===== src/rtl/sample_delay.sv =====
// Delay line of `depth` words that advances only when `en` is high.
// `dout` is the oldest entry, i.e. the word written `depth` enables ago.
module sample_delay #(
  parameter int width = 17,
  parameter int depth = 1
) (
  input  logic             clk,
  input  logic             clr,
  input  logic             en,
  input  logic [width-1:0] din,
  output logic [width-1:0] dout
);

  logic [width-1:0] hist_q [depth];

  always_ff @(posedge clk) begin
    // NOTE: the history is only a few words of flops and must clear, so that the first difference after clr subtracts zero.
    if (clr) begin
      for (int i = 0; i < depth; i++) hist_q[i] <= '0;
    end else if (en) begin
      hist_q[0] <= din;
      for (int i = 1; i < depth; i++) hist_q[i] <= hist_q[i-1];
    end
  end

  assign dout = hist_q[depth-1];

endmodule


===== src/rtl/comb_decimator.sv =====
// CIC comb stage: keeps every r-th accepted sample and outputs its modular
// difference from the kept sample d positions earlier.
module comb_decimator #(
  parameter int n = 16,
  parameter int m = 17,
  parameter int r = 4,
  parameter int d = 1
) (
  input  logic                clk,
  input  logic                clr,
  input  logic signed [n-1:0] in,
  input  logic                in_valid,
  output logic signed [m-1:0] out,
  output logic                out_valid
);

  localparam int cw = (r > 1) ? $clog2(r) : 1;
  localparam logic [cw-1:0] phase_last = cw'(r - 1);

  logic [cw-1:0]       phase_q, phase_d;
  logic signed [m-1:0] out_q, out_d;
  logic                out_valid_q, out_valid_d;
  logic                keep;
  logic signed [m-1:0] in_ext;
  logic signed [m-1:0] hist_tail;

  assign in_ext = m'(in);
  assign keep   = in_valid && (phase_q == '0);

  sample_delay #(
    .width(m),
    .depth(d)
  ) u_hist (
    .clk (clk),
    .clr (clr),
    .en  (keep),
    .din (in_ext),
    .dout(hist_tail)
  );

  always_comb begin
    // NOTE: every output of this block gets a default first, so no path leaves a latch behind.
    phase_d     = phase_q;
    out_d       = out_q;
    out_valid_d = 1'b0;
    if (in_valid) begin
      phase_d = (phase_q == phase_last) ? '0 : phase_q + cw'(1);
    end
    if (keep) begin
      // Plain m-bit subtraction: integrator wrap-around cancels here.
      out_d       = in_ext - hist_tail;
      out_valid_d = 1'b1;
    end
  end

  always_ff @(posedge clk) begin
    // NOTE: state registers use non-blocking assignments so every flop samples pre-edge values.
    if (clr) begin
      phase_q     <= '0;
      out_q       <= '0;
      out_valid_q <= 1'b0;
    end else begin
      phase_q     <= phase_d;
      out_q       <= out_d;
      out_valid_q <= out_valid_d;
    end
  end

  assign out       = out_q;
  assign out_valid = out_valid_q;

endmodule

===== config.mk =====
export PLATFORM = ihp-sg13g2
export DESIGN_NAME = comb_decimator
export DESIGN_NICKNAME = d
export VERILOG_FILES = /design/src/rtl/sample_delay.sv /design/src/rtl/comb_decimator.sv
export SDC_FILE = /design/constraint.sdc
export NUM_CORES = 1
export LEC_CHECK = 0
export ABC_AREA = 1
export ABC_CLOCK_PERIOD_IN_PS = 1400
export BUFFER_PORTS_ARGS = -buffer_cell sg13g2_buf_2
export CAP_MARGIN = 25
export CORE_MARGIN = 24
export CORE_UTILIZATION = 52
export CTS_BUF_LIST = sg13g2_buf_8
export CTS_CLUSTER_SIZE = 4
export DETAILED_ROUTE_END_ITERATION = 8
export PLACE_DENSITY = 0.79
export SLEW_MARGIN = 20
export SYNTH_ARGS = -nofsm -noshare
export SYNTH_HDL_FRONTEND = slang
export SYNTH_SLANG_ARGS = --single-unit

===== constraint.sdc =====
create_clock -name clk -period 1.4 [get_ports clk]
set_input_delay 0.14 -clock clk [delete_from_list [all_inputs] [get_ports clk]]
set_output_delay 0.14 -clock clk [all_outputs]
set_load 0.01 [all_outputs]

==> results.toml <==
[setup_path]
cp_top_family = "simple AND/OR/NAND/NOR gates"
setup.worst_path.end_class = "flop"
cp_common_cell = "nand2_2"
worstPathMaxFanout = 3
slowest_delay_ps = 170
cp.arrival_ps = 1640
cp-start-kind = "flop"
r2r_cells = 19
cp.required_ps = 1450
slowest_stage = "dfrbpq_1"
cp.depth = 19
crit_buf_inv = 1
setup.worst_path.class = "reg -> reg"
crit_chain = "inv_2 > nor2_2 > o21ai_1 > nand2_1 > nand2_2 > nand2_2 > nand2_2 > nand3_1 > nand2_2 > nand3_1 > nand2_2 > nand2_2 > nand2_2 > nand2_2 > a21oi_2 > nand3_1 > nand3_1 > nand3_1 > nand2_1"

[synthesis]
ys_types = 24
synthTopCellsByArea = "dfrbpq_1 48%, nand2_1 12%, o21ai_1 9.1%"
synth_top_cell_by_area = "dfrbpq_1"
netlist_instances = 268
yosys_warnings = 1
synth_comb_area_leader = "simple AND/OR/NAND/NOR gates"
syn_area_sq_mm = 0.00367
ys_ff_latch = 36
muxShareOfSynthArea_pct = 0
synth_top_area_share_pct = 48.0
ys_seq_area_share_pct = 48.0
synth_xor_area_share_pct = 2.37
synth_compound_area_share_pct = 14.6
postSynthAreaPerCell_sq_um = 13.7
synthSimpleGateAreaFrac_pct = 27.2

[run_status]
status = "finished, violations left"
violations = "setup timing"

[final_layout]
finalNetCount = 413
fin_util_pct = 72.8
synthToLayoutAreaGrowth_pct = 32.2
n_antenna_cell = 0
regArea_sq_mm = 0.00177
finalInstanceArea_sq_mm = 0.00485
drive_above_1_share_pct = 19.8
n_fill_cell = 325
multi_input_area_sq_mm = 0.00165

[clock_tree]
cts_tree = "done"
clkSinkCount = 36
cts_made_buffers = 9
ctsRootBufferMaster = "buf_8"
clk_pin_slew_ps = 30
cts_hold_buf = 0
worstSkewPairLatency_ps = 170
htree_levels = 3
clock_path_buffers = 2

[floorplan]
die_x_um = 132
core_area_sq_mm = 0.00667
row_count = 21
dieArea_sq_mm = 0.0174
start_util_pct = 55.0
taps = 0
ios = 37
die_h_um = 132

[sta]
fmax_mhz = 630
rsz0062_at_grt = "yes"
min_period_over_period_pct = 113
fin_skew_ps = 3.02
finalHoldViolCount = 0
worstMarginPinSlew_ps = 235
slew_viol_final = 0
final-setup-viol-count = 7
fin_tns_setup_ps = -883
period_minus_slack_ps = 1590
timing.final.ws_setup_ps = -186
fanout_violations = 0
slew_headroom_pct = 90.6

[global_route]
grt_pass1_vias = 2001
grt_pass1_wl_um = 11400
antenna_found_initial = 0
grt_max_degree = 9
gr-total-overflow = 0
grt.total_usage_pct = 5.73

[placed_design]
place.gp.congestion = 0.496
dp_hpwl_um = 5290
io_buffers = 36
placed_area_sq_mm = 0.00444

[detailed_routing]
via_per_inst = 4.95
route.detailed.drc = 0
ant_nets = 0
dr.pass1.iters = 4
wl_um = 6970
vias = 1976
routedWlPerCell_um = 17.5
drt_iter0_drc = 87

[pwr]
ir_worst_vdd_v = 0.0115
p_per_area_mw_per_mm2 = 550
p_leak_uw = 0.141

[flow_run]
cap_violations = 0

[worst_hold_path]
hold_depth = 2
min_path_type = "in -> reg"
[area by class of cell]
type	count	share of cell area [%]
Sequential cell	36	36.4
Multi-Input combinational cell	186	34.1
Timing Repair Buffer	85	14.3
Tie cell	36	5.38
Inverter	40	4.71
Clock buffer	9	4.37
Clock inverter	7	0.785
[power by group]
part	switching, uW	internal, uW	total [uW]
Sequential	27.0	1500	1520
Clock	288	486	774
Combinational	215	156	371
[path summary, 6_finish.rpt]
| check | slack, ps | start | endpoint |
|---|---|---|---|
| worst max-delay path | -190 | u_hist.hist_q[0][1]$_SDFFCE_PN0P_ | out[14]$_SDFFE_PP0P_ |
| worst min-delay path | 120 | clr | phase_q[0]$_SDFFE_PP0P_ |
| worst max register to register | -190 | u_hist.hist_q[0][1]$_SDFFCE_PN0P_ | out[14]$_SDFFE_PP0P_ |
| worst min register to register | 280 | out[9]$_SDFFE_PP0P_ | out[9]$_SDFFE_PP0P_ |
[through the flow]
step	std cells	hold WS (ps)	total power, uW	setup WS (ps)
6_report	399	115	2670	-186
3_3_place_gp	366	282	1860	-142
4_1_cts	412	108	2690	-179
5_1_grt	399	110	2790	-369
3_5_place_dp	366	283	1870	-202
2_1_floorplan	303	199	1740	-84.3
[cells in the mapped netlist]
cell and number:
nand2_1 60, inv_1 38, o21ai_1 37, dfrbpq_1 36, nor2_1 20, a21oi_1 14
nand2_2 11, nand3_1 11, nor2b_1 6, xnor2_1 6, nand2b_1 5, buf_1 4
nor3_1 4, a22oi_1 3, a21o_1 2, and2_1 2, nor2_2 2, a21oi_2 1
buf_8 1, inv_2 1, inv_4 1, nand4_1 1, nor2b_2 1, tiehi 1
[sequential cells by signal (all words and copies together) (netlist names)]
| register | flops |
|---|---|
| out | 17 |
| u_hist.hist_q | 16 |
| phase_q | 2 |
| out_valid | 1 |
[placed cells by master (no fill, tap or decap), types with 4 or more instances in the layout]
cell | netlist | routed
nand2b_1 | 5 | 5
tiehi | 1 | 36
buf_2 | 0 | 42
inv_1 | 38 | 43
xnor2_1 | 6 | 6
dfrbpq_1 | 36 | 35
nand2_1 | 60 | 54
nor2b_1 | 6 | 6
buf_8 | 1 | 9
a21oi_1 | 14 | 12
nand3_1 | 11 | 11
o21ai_1 | 37 | 37
nor2_1 | 20 | 20
nand2_2 | 11 | 17
nor3_1 | 4 | 4
buf_1 | 4 | 43
[routing by layer]
| layer | wire, um | global-route usage, % | vias up |
|---|---|---|---|
| Metal4 | 298 | 0 | 0 |
| Metal3 | 3020 | 9.36 | 59 |
| Metal2 | 3650 | 14.1 | 823 |
| Metal1 | - | - | 1094 |
| Metal5 | 0 | 0 | - |
[logic make-up (layout without fill, tap and decap cells)]
family / count (synthesis) / after routing
other: 1 / 36
and+or+nand+nor: 123 / 123
AOI/OAI and AO/OA: 57 / 57
DFF: 36 / 36
xor gates and xnor gates: 6 / 6
buffers and inverters: 45 / 141
[repair_timing]
action / 4_1_cts / 5_1_grt
resized for setup: 5 / 7
endpoints found under the hold margin: 0 / 0
setup endpoints to repair: 6 / 10
pin swaps: 4 / 6
setup buffers: 30 / 4
Note: power is estimated with default switching activity, not from simulation.
